File: config.mk
export PLATFORM = asap7
export DESIGN_NAME = uart_boot_loader_flat
export DESIGN_NICKNAME = d
export VERILOG_FILES = /design/src/rtl/uart_boot_pkg.sv /design/src/rtl/uart_boot_loader_if.sv /design/src/rtl/uart_boot_timeout.sv /design/src/rtl/uart_boot_loader.sv /design/src/flat_wrapper.sv
export SDC_FILE = /design/constraint.sdc
export NUM_CORES = 1
export LEC_CHECK = 0
export ABC_CLOCK_PERIOD_IN_PS = 270
export BUFFER_PORTS_ARGS = -buffer_cell BUFx2_ASAP7_75t_R
export CAP_MARGIN = 40
export CORE_MARGIN = 1
export CORE_UTILIZATION = 50
export CORNER = BC
export CTS_CLUSTER_DIAMETER = 20
export DETAILED_ROUTE_END_ITERATION = 6
export PLACE_DENSITY = 0.79
export SLEW_MARGIN = 20
export SYNTH_ARGS = -nofsm -noshare
export SYNTH_HDL_FRONTEND = slang
export SYNTH_SLANG_ARGS = --single-unit
File: constraint.sdc
# times in ps, capacitances in fF
create_clock -name clk -period 270 [get_ports clk]
set_clock_uncertainty 20 [all_clocks]
set_input_delay 27 -clock clk [delete_from_list [all_inputs] [get_ports clk]]
set_output_delay 27 -clock clk [all_outputs]
set_load 5 [all_outputs]
File: src/rtl/uart_boot_pkg.sv
// uart_boot_pkg: shared types and protocol constants for the UART boot loader.
// Contents: FSM state enum, frame sync/command bytes and response codes.
package uart_boot_pkg;

    typedef enum logic [2:0] {
        StIdle,
        StCmd,
        StAddrH,
        StAddrL,
        StCount,
        StData,
        StCsum,
        StResp
    } boot_state_e;

    localparam logic [7:0] SYNC_BYTE = 8'hA5;
    localparam logic [7:0] CMD_WRITE = 8'h01;
    localparam logic [7:0] CMD_RUN   = 8'h02;
    localparam logic [7:0] RESP_ACK  = 8'h06;
    localparam logic [7:0] RESP_NAK  = 8'h15;

endpackage

File: src/rtl/uart_boot_loader_if.sv
// uart_boot_loader_if: groups the RX byte stream, RAM write port, TX FIFO port
// and status outputs of the boot loader.
//   master : the boot loader (consumes rx/tx_full, drives RAM/TX/status)
//   slave  : the environment (byte source, RAM, TX FIFO, CORE)
interface uart_boot_loader_if #(
    parameter int unsigned ADDR_W = 13
) ();
    logic [7:0]        rx_data;
    logic              rx_valid;
    logic [ADDR_W-1:0] ram_addr;
    logic [31:0]       ram_data;
    logic              ram_we;
    logic [7:0]        tx_data;
    logic              tx_wr;
    logic              tx_full;
    logic              core_run;
    logic              busy;

    modport master (
        input  rx_data, rx_valid, tx_full,
        output ram_addr, ram_data, ram_we, tx_data, tx_wr, core_run, busy
    );

    modport slave (
        output rx_data, rx_valid, tx_full,
        input  ram_addr, ram_data, ram_we, tx_data, tx_wr, core_run, busy
    );
endinterface

File: src/rtl/uart_boot_timeout.sv
// uart_boot_timeout: inter-byte idle counter.
//   clk, rst_n  : clock, async active-low reset
//   clear_i     : restart the count at zero (takes priority over enable_i)
//   enable_i    : count this cycle
//   expired_o   : high in the TIMEOUT_CYCLES-th consecutive enabled, uncleared cycle
module uart_boot_timeout #(
    parameter int unsigned TIMEOUT_CYCLES = 180000
) (
    input  logic clk,
    input  logic rst_n,
    input  logic clear_i,
    input  logic enable_i,
    output logic expired_o
);
    localparam int unsigned CntW = $clog2(TIMEOUT_CYCLES + 1);

    logic [CntW-1:0] count_q, count_d;

    always_comb begin
        count_d = count_q;
        if (clear_i) begin
            count_d = '0;
        end else if (enable_i) begin
            count_d = count_q + CntW'(1);
        end
    end

    always_ff @(posedge clk or negedge rst_n) begin
        if (!rst_n) begin
            count_q <= '0;
        end else begin
            count_q <= count_d;
        end
    end

    assign expired_o = enable_i && !clear_i && (count_q == CntW'(TIMEOUT_CYCLES - 1));
endmodule

File: src/rtl/uart_boot_loader.sv
// uart_boot_loader: parses boot frames from the RX byte stream, writes 32-bit
// words to program RAM, answers each complete frame with ACK/NAK into the TX
// FIFO and raises a sticky core_run on a valid RUN frame.
//   clk, rst_n : clock, async active-low reset
//   bus        : rx_data/rx_valid in, ram_addr/ram_data/ram_we out,
//                tx_data/tx_wr out with tx_full in, core_run/busy out
module uart_boot_loader
    import uart_boot_pkg::*;
#(
    parameter int unsigned CLK_FREQ       = 180000000,
    parameter int unsigned TIMEOUT_CYCLES = CLK_FREQ / 1000,
    parameter int unsigned ADDR_W         = 13
) (
    input  logic               clk,
    input  logic               rst_n,
    uart_boot_loader_if.master bus
);
    boot_state_e       state_q, state_d;
    logic [ADDR_W-1:0] addr_q, addr_d;
    logic [7:0]        cnt_q, cnt_d;
    logic [1:0]        byte_idx_q, byte_idx_d;
    logic [31:0]       word_q, word_d;
    logic [7:0]        csum_q, csum_d;
    logic [7:0]        resp_q, resp_d;
    logic              is_run_q, is_run_d;
    logic              run_ok_q, run_ok_d;
    logic              core_run_q, core_run_d;
    logic              ram_we_q, ram_we_d;
    logic [ADDR_W-1:0] ram_addr_q, ram_addr_d;
    logic [31:0]       ram_data_q, ram_data_d;
    logic              tx_wr;
    logic              tmo_enable, tmo_clear, tmo_expired;

    assign tmo_enable = (state_q != StIdle) && (state_q != StResp);
    assign tmo_clear  = bus.rx_valid || !tmo_enable;

    uart_boot_timeout #(
        .TIMEOUT_CYCLES(TIMEOUT_CYCLES)
    ) u_timeout (
        .clk      (clk),
        .rst_n    (rst_n),
        .clear_i  (tmo_clear),
        .enable_i (tmo_enable),
        .expired_o(tmo_expired)
    );

    always_comb begin
        state_d    = state_q;
        addr_d     = addr_q;
        cnt_d      = cnt_q;
        byte_idx_d = byte_idx_q;
        word_d     = word_q;
        csum_d     = csum_q;
        resp_d     = resp_q;
        is_run_d   = is_run_q;
        run_ok_d   = run_ok_q;
        core_run_d = core_run_q;
        ram_we_d   = 1'b0;
        ram_addr_d = ram_addr_q;
        ram_data_d = ram_data_q;
        tx_wr      = 1'b0;

        // Every byte between SYNC and CSUM feeds the running checksum.
        if (bus.rx_valid && tmo_enable && (state_q != StCsum)) begin
            csum_d = csum_q ^ bus.rx_data;
        end

        case (state_q)
            StIdle: begin
                if (bus.rx_valid && !core_run_q && (bus.rx_data == SYNC_BYTE)) begin
                    csum_d  = '0;
                    state_d = StCmd;
                end
            end
            StCmd: begin
                if (bus.rx_valid) begin
                    if (bus.rx_data == CMD_WRITE) begin
                        is_run_d = 1'b0;
                        state_d  = StAddrH;
                    end else if (bus.rx_data == CMD_RUN) begin
                        is_run_d = 1'b1;
                        state_d  = StCsum;
                    end else begin
                        state_d = StIdle;
                    end
                end
            end
            StAddrH: begin
                if (bus.rx_valid) begin
                    // Truncation drops the unused high bits of ADDR_H.
                    addr_d  = ADDR_W'({bus.rx_data, 8'h00});
                    state_d = StAddrL;
                end
            end
            StAddrL: begin
                if (bus.rx_valid) begin
                    addr_d[7:0] = bus.rx_data;
                    state_d     = StCount;
                end
            end
            StCount: begin
                if (bus.rx_valid) begin
                    cnt_d      = bus.rx_data;
                    byte_idx_d = '0;
                    state_d    = StData;
                end
            end
            StData: begin
                if (bus.rx_valid) begin
                    // Shift in from the top so byte 0 ends in bits 7:0.
                    word_d     = {bus.rx_data, word_q[31:8]};
                    byte_idx_d = byte_idx_q + 2'd1;
                    if (byte_idx_q == 2'd3) begin
                        ram_we_d   = 1'b1;
                        ram_addr_d = addr_q;
                        ram_data_d = word_d;
                        addr_d     = addr_q + ADDR_W'(1);
                        if (cnt_q == 8'd0) begin
                            state_d = StCsum;
                        end else begin
                            cnt_d = cnt_q - 8'd1;
                        end
                    end
                end
            end
            StCsum: begin
                if (bus.rx_valid) begin
                    resp_d   = (bus.rx_data == csum_q) ? RESP_ACK : RESP_NAK;
                    run_ok_d = is_run_q && (bus.rx_data == csum_q);
                    state_d  = StResp;
                end
            end
            StResp: begin
                if (!bus.tx_full) begin
                    tx_wr = 1'b1;
                    if (run_ok_q) begin
                        core_run_d = 1'b1;
                    end
                    state_d = StIdle;
                end
            end
            default: state_d = StIdle;
        endcase

        // A byte arriving in the expiry cycle wins over the timeout.
        if (tmo_expired && !bus.rx_valid) begin
            state_d = StIdle;
        end
    end

    always_ff @(posedge clk or negedge rst_n) begin
        if (!rst_n) begin
            state_q    <= StIdle;
            addr_q     <= '0;
            cnt_q      <= '0;
            byte_idx_q <= '0;
            word_q     <= '0;
            csum_q     <= '0;
            resp_q     <= '0;
            is_run_q   <= 1'b0;
            run_ok_q   <= 1'b0;
            core_run_q <= 1'b0;
            ram_we_q   <= 1'b0;
            ram_addr_q <= '0;
            ram_data_q <= '0;
        end else begin
            state_q    <= state_d;
            addr_q     <= addr_d;
            cnt_q      <= cnt_d;
            byte_idx_q <= byte_idx_d;
            word_q     <= word_d;
            csum_q     <= csum_d;
            resp_q     <= resp_d;
            is_run_q   <= is_run_d;
            run_ok_q   <= run_ok_d;
            core_run_q <= core_run_d;
            ram_we_q   <= ram_we_d;
            ram_addr_q <= ram_addr_d;
            ram_data_q <= ram_data_d;
        end
    end

    assign bus.ram_addr = ram_addr_q;
    assign bus.ram_data = ram_data_q;
    assign bus.ram_we   = ram_we_q;
    assign bus.tx_data  = resp_q;
    assign bus.tx_wr    = tx_wr;
    assign bus.core_run = core_run_q;
    assign bus.busy     = (state_q != StIdle);
endmodule

File: src/flat_wrapper.sv
// flat-port wrapper written by rule: the top's interface ports become plain ports
module uart_boot_loader_flat import uart_boot_pkg::*;
#(
    parameter int unsigned CLK_FREQ       = 180000000,
    parameter int unsigned TIMEOUT_CYCLES = CLK_FREQ / 1000,
    parameter int unsigned ADDR_W         = 13
)
  (clk, rst_n, bus_rx_data, bus_rx_valid, bus_tx_full, bus_ram_addr, bus_ram_data, bus_ram_we, bus_tx_data, bus_tx_wr, bus_core_run, bus_busy);
  uart_boot_loader_if #(.ADDR_W(ADDR_W)) bus_i ();
  input  logic clk;
  input  logic rst_n;
  input wire logic [$bits(bus_i.rx_data)-1:0] bus_rx_data;
  input wire logic [$bits(bus_i.rx_valid)-1:0] bus_rx_valid;
  input wire logic [$bits(bus_i.tx_full)-1:0] bus_tx_full;
  output wire logic [$bits(bus_i.ram_addr)-1:0] bus_ram_addr;
  output wire logic [$bits(bus_i.ram_data)-1:0] bus_ram_data;
  output wire logic [$bits(bus_i.ram_we)-1:0] bus_ram_we;
  output wire logic [$bits(bus_i.tx_data)-1:0] bus_tx_data;
  output wire logic [$bits(bus_i.tx_wr)-1:0] bus_tx_wr;
  output wire logic [$bits(bus_i.core_run)-1:0] bus_core_run;
  output wire logic [$bits(bus_i.busy)-1:0] bus_busy;
  assign bus_i.rx_data = bus_rx_data;
  assign bus_i.rx_valid = bus_rx_valid;
  assign bus_i.tx_full = bus_tx_full;
  assign bus_ram_addr = bus_i.ram_addr;
  assign bus_ram_data = bus_i.ram_data;
  assign bus_ram_we = bus_i.ram_we;
  assign bus_tx_data = bus_i.tx_data;
  assign bus_tx_wr = bus_i.tx_wr;
  assign bus_core_run = bus_i.core_run;
  assign bus_busy = bus_i.busy;
  uart_boot_loader #(.CLK_FREQ(CLK_FREQ), .TIMEOUT_CYCLES(TIMEOUT_CYCLES), .ADDR_W(ADDR_W)) u_core (.clk(clk), .rst_n(rst_n), .bus(bus_i));
endmodule
==> results.toml, run 1 <==
[clock_network]
cts_num_sinks = 128
cts_buffers = 17
path_clk_slew_ps = 12
cts_tree = "built"
cts_setup_buffers = 0
ctsHoldBuffers = 38
htreeDepth = 4
cts_resized = 0
root_buffer = "BUFx4"
clockBufferDepth = 2
clk_latency_ps = 66

[logic_synthesis]
yosysWarnings = 1
synth-seq-cells = 128
synth.area.top_cells = "DFFASRHQNx1, NAND2x1, OA21x2"
synth.largest_area_cell = "DFFASRHQNx1"
seq_area_frac_synth_pct = 50.9
synth_compound_area_share_pct = 18.7
synthFlopType = "DFFASRHQNx1"
avgSynthCellArea_um2 = 0.149
yosys.area_share.simple_pct = 19.6
synthCells = 642
synth_fa_ha_area_share_pct = 0
synth_comb_area_leader = "simple AND/OR/NAND/NOR gates"
async_flop_share_pct = 100
yosysUniqueCellTypes = 42
synth_top_area_share_pct = 50.9
synth_xor_area_share_pct = 3.23
netlist_area_um2 = 95.3

[detailed_routing]
drc = 0
wl_m3_um = 865
drtIter0Drc = 223
via_per_inst = 6.57
routed_wl_mm = 1.70
first_pass_iters = 4
num_vias = 6422
wl_per_cell_um = 1.74
wl_m2_um = 603
postRouteAntennaNets = 0
m4WireLength_um = 187

[layout]
syn_to_final_growth_pct = 21.6
postLayoutCoreUtil_pct = 62.4
n_antenna_cell = 0
final_cell_mix = "DFFASRHQNx1, TIEHIx1, BUFx2, INVx1, NAND2x1"
nets = 876
drive_gt1_share_pct = 31.6
stdcell_count = 977

[critical_path]
end_kind = "flop"
worst-r2r-cell-count = 6
start_kind = "flop"
path_cells = "AND5x1, AND4x1, AOI221x1, OAI21x1, AO32x1, BUFx2"
crit_arrival_ps = 287
regToRegSetupSlack_ps = 9
cpPeakStageDelay_ps = 53
worstPathRequired_ps = 296
crit_path_end = "u_core.cnt_q[7]"
r2r-start = "u_core.cnt_q[0]"
startpoint = "u_core.cnt_q[0]"
slowest_stage = "DFFASRHQNx1"
path_class = "reg -> reg"
reg2reg_to = "u_core.cnt_q[7]"
cp_max_fo = 9

[sta]
rsz0062_at_grt = "false"
hold_violations = 0
fin_crit_sh_pct = 96.6
max_slew_margin_pct = 62.4
tightest_slew_ps = 120
finalWorstSetupSlack_ps = 9.11
final.setup.tns_ps = 0
fmax_mhz = 3830
fin_crit_ps = 261
slew_viol_final = 0
finalSetupViolCount = 0

[placed_design]
routabilityCongestion = 0.551
placed_cells = 907
dpl.hpwl_mm = 1.17
io_buffers = 64
dpl_worst_slack_ps = 26.2

[worst_hold_path]
min_path_cells = 6
holdCritPathClass = "in -> reg"

[pwr]
ir_worst_vdd_mv = 6.87
p_total_mw = 3.37
total_leakage_power_nw = 55.3
power.density_nw_per_um2 = 29100

[floorplan]
start_util_pct = 51.3
die_area_um2 = 250
core_area_um2 = 186
die_y_um = 15.8
die_w_um = 15.8
fp-row-count = 50
ios = 69

[grt]
grt_pass1_wl_mm = 2.76
grt_start_max_net_pins = 52
grt_pass1_vias = 5720
grt_overflow = 0
grt_usage_pct = 8.62

[run]
drv_cap = 0

[run_status]
outcome = "finished clean"
==> routing by layer <==
layer / vias up / part of all wire (%) / track usage, %
M6: 0 / 0 / 0
M3: 396 / 51 / 17.4
M1: 2437 / - / -
M5: 0 / 2.8 / 2.35
M4: 59 / 11 / 2.83
M2: 3530 / 35 / 19.8
M7: - / 0 / 0
==> stage by stage <==
step                      instance area (um^2)  hold slack (ps)
final                                      116             2.65
after detailed placement                   107             17.8
after CTS                                  116             2.17
after global routing                       116             1.79
after floorplan                            101            -9.90
after global placement                     107             17.7
==> power by group <==
group / total, mW / switching (mW) / leakage [nW] / internal, mW
Sequential: 1.28 / 0.232 / 14.2 / 1.05
Clock: 0.759 / 0.350 / 4.54 / 0.409
Combinational: 1.34 / 0.712 / 36.5 / 0.624
Total: 3.37 / 1.29 / 55.3 / 2.08
==> worst min-delay path by stage <==
stage / startpoint / endpoint / slack (ps)
2_1_floorplan: rst_n / u_core.addr_q[0] / -10
3_3_place_gp: u_core.bus.tx_data[2] / u_core.bus.tx_data[2] / 18
3_5_place_dp: u_core.bus.tx_data[2] / u_core.bus.tx_data[2] / 18
4_1_cts: bus_tx_full / u_core.bus.core_run / 2
5_1_grt: bus_tx_full / u_core.state_q[1] / 2
6_report: bus_tx_full / u_core.state_q[1] / 3
==> cell usage after synthesis (9+ instances only) <==
| cell | instances |
|---|---|
| AO21x1 | 37 |
| NAND2x1 | 62 |
| AOI21x1 | 30 |
| AND3x1 | 33 |
| AO32x1 | 12 |
| DFFASRHQNx1 | 128 |
| INVx1 | 75 |
| XOR2x2 | 11 |
| AND2x2 | 39 |
| OA21x2 | 47 |
| NOR2x1 | 25 |
| OR3x1 | 12 |
| AO22x1 | 9 |
| OAI21x1 | 13 |
| BUFx2 | 39 |
==> state kept, by name (all words and copies together), names as in the netlist <==
| name | count |
|---|---|
| u_core.word_q | 24 |
| u_core.is_run_q | 1 |
| u_core.csum_q | 8 |
| u_core.bus.ram_data | 32 |
| u_core.u_timeout.count_q | 18 |
| u_core.bus.ram_we | 1 |
| u_core.addr_q | 13 |
| u_core.bus.core_run | 1 |
| u_core.bus.ram_addr | 13 |
| u_core.state_q | 3 |
| u_core.byte_idx_q | 2 |
| u_core.cnt_q | 8 |
| u_core.run_ok_q | 1 |
| u_core.bus.tx_data | 3 |
==> layout make-up <==
cell class	count	area, um^2
clock buffer	18	3.54
clock inverter	14	2.73
fill	950	70.0
inverter	77	3.40
multi-input combinational	387	39.6
sequential	128	48.5
tap	100	2.92
tie	132	5.77
timing repair buffer	121	9.40
==> critical path: cells and delay by family (launching register included) <==
kind	cells	cell delay, ps
AND/OR/NAND/NOR	2	76
buffers and inverters	1	13
flip-flops	1	53
AO/OA/AOI/OAI	3	80
==> kinds of logic after synthesis <==
family | count (synthesis)
other | 2
and+or+nand+nor | 205
buffers and inverters | 125
DFF | 128
AOI/OAI and AO/OA | 163
xor gates and xnor gates | 19
Note: power is estimated with default switching activity, not from simulation.
==> run 2, diff against run 1 <==
Settings changed: SETUP_SLACK_MARGIN from default to 40.0.
==> results.toml, run 2 (synthesis gave the netlist of run 1 again) <==
[clock_network]
clk_latency_ps = 62
cts_num_sinks = 128
root_buffer = "BUFx4"
cts_buffers = 17
clockBufferDepth = 2
htreeDepth = 4
path_clk_slew_ps = 11
cts_tree = "built"

[worst_hold_path]
holdCritPathClass = "in -> reg"
min_to = "u_core.state_q[0]"
min-delay-start = "bus_tx_full"
min_path_cells = 6

[layout]
drive_gt1_share_pct = 34.0
syn_to_final_growth_pct = 23.3
final_cell_mix = "DFFASRHQNx1, TIEHIx1, BUFx2, INVx1, NAND2x1"
nets = 903
n_antenna_cell = 0
largest_register_ffs = 32
nFillCells = 957

[floorplan]
die_area_um2 = 250
core_area_um2 = 186
fp-row-count = 50
start_util_pct = 51.3
die_w_um = 15.8
ios = 69
die_y_um = 15.8

[detailed_routing]
routed_wl_mm = 1.78
drc = 0
drtIter0Drc = 130
wl_per_cell_um = 1.78
via_per_inst = 6.60
num_vias = 6605
first_pass_iters = 4
postRouteAntennaNets = 0

[critical_path]
end_kind = "output port"
regToRegSetupSlack_ps = 43
start_kind = "flop"
cp_max_fo = 8
worst-r2r-cell-count = 7
path_class = "reg -> out"
worstPathRequired_ps = 223
reg2reg_to = "u_core.addr_q[5]"
crit_arrival_ps = 189
r2r-start = "u_core.state_q[1]"

[sta]
final.setup.tns_ps = 0
hold_violations = 0
slew_viol_final = 0
rsz0062_at_grt = "true"
finalSetupViolCount = 0
fmax_mhz = 4240
tightest_slew_ps = 109
max_slew_margin_pct = 66.0
fin_crit_sh_pct = 87.4
finalWorstSetupSlack_ps = 34.1
fin_crit_ps = 236

[placed_design]
dpl.hpwl_mm = 1.20
dpl_worst_slack_ps = 26.6
io_buffers = 64
routabilityCongestion = 0.575

[run]
drv_cap = 0

[grt]
grt_overflow = 0
grt_pass1_vias = 5982
grt_usage_pct = 8.91
grt_start_max_net_pins = 41
grt_pass1_wl_mm = 2.87

[pwr]
power.density_nw_per_um2 = 29200
p_total_mw = 3.43
total_leakage_power_nw = 59.0
ir_worst_vdd_mv = 7.21

[run_status]
outcome = "finished clean"
run 2: cell types whose count changed in the layout (fill, tap and decap cells not counted), moves of 2 or more:
cell | before | now
BUFx6f | 5 | 9
BUFx3 | 15 | 38
INVx5 | 4 | 1
CKINVDCx5p33 | 4 | 0
CKINVDCx6p67 | 2 | 0
BUFx12 | 0 | 2
BUFx2 | 101 | 103
run 2: cell type report:
type,instances,area (um^2),share of cell area [%]
Sequential cell,128,48.5,41.3
Multi-Input combinational cell,387,39.9,33.9
Timing Repair Buffer,148,12.2,10.4
Tie cell,132,5.77,4.91
Clock buffer,25,4.48,3.81
Inverter,77,3.44,2.93
Tap cell,100,2.92,2.48
Clock inverter,4,0.321,0.273
run 2: layer usage:
metal | vias to the layer above | GRT usage, % | routed length [um]
M2 | 3680 | 20.7 | 647
M6 | 0 | 0 | 0
M1 | 2489 | - | -
M7 | - | 0 | 0
M4 | 52 | 2.88 | 190
M3 | 384 | 18.1 | 902
M5 | 0 | 2.03 | 41
run 2: worst max path at each step:
stage / start / to / cells past startpoint
2_1_floorplan: u_core.u_timeout.count_q[1] / u_core.u_timeout.count_q[17] / 6
4_1_cts: u_core.state_q[0] / bus_tx_wr / 4
6_report: u_core.state_q[2] / bus_tx_wr / 4
3_5_place_dp: u_core.state_q[1] / u_core.cnt_q[3] / 5
3_3_place_gp: u_core.state_q[1] / u_core.cnt_q[3] / 5
5_1_grt: u_core.state_q[2] / bus_tx_wr / 4
run 2: what timing repair did:
item	4_1_cts	5_1_grt
endpoints found under the setup margin	74	43
hold buffers	37	1
resized for setup	7	4
endpoints found under the hold margin	79	1
setup buffers	12	15
pin swaps	2	7
run 2: through the flow:
| stage | cell area [um^2] | instances | util (%) | hold slack, ps |
|---|---|---|---|---|
| 2_1_floorplan | 101 | 772 | - | -9.90 |
| 3_3_place_gp | 107 | 907 | 57.7 | 17.4 |
| 3_5_place_dp | 107 | 907 | 57.7 | 17.6 |
| 4_1_cts | 116 | 985 | 62.4 | 0.721 |
| 5_1_grt | 118 | 1001 | 63.3 | 2.24 |
| 6_report | 118 | 1001 | 63.3 | 3.92 |
run 2: critical path, stage by stage, from the launching register on:
cell and delay (ps):
DFFASRHQNx1 45, BUFx6f 19, OR3x2 30, NOR2x1 13, BUFx3 19
run 2: power breakdown:
| part | switching [mW] | internal (mW) |
|---|---|---|
| clock network | 0.278 | 0.459 |
| registers | 0.228 | 1.05 |
| logic | 0.738 | 0.683 |
| total | 1.24 | 2.19 |
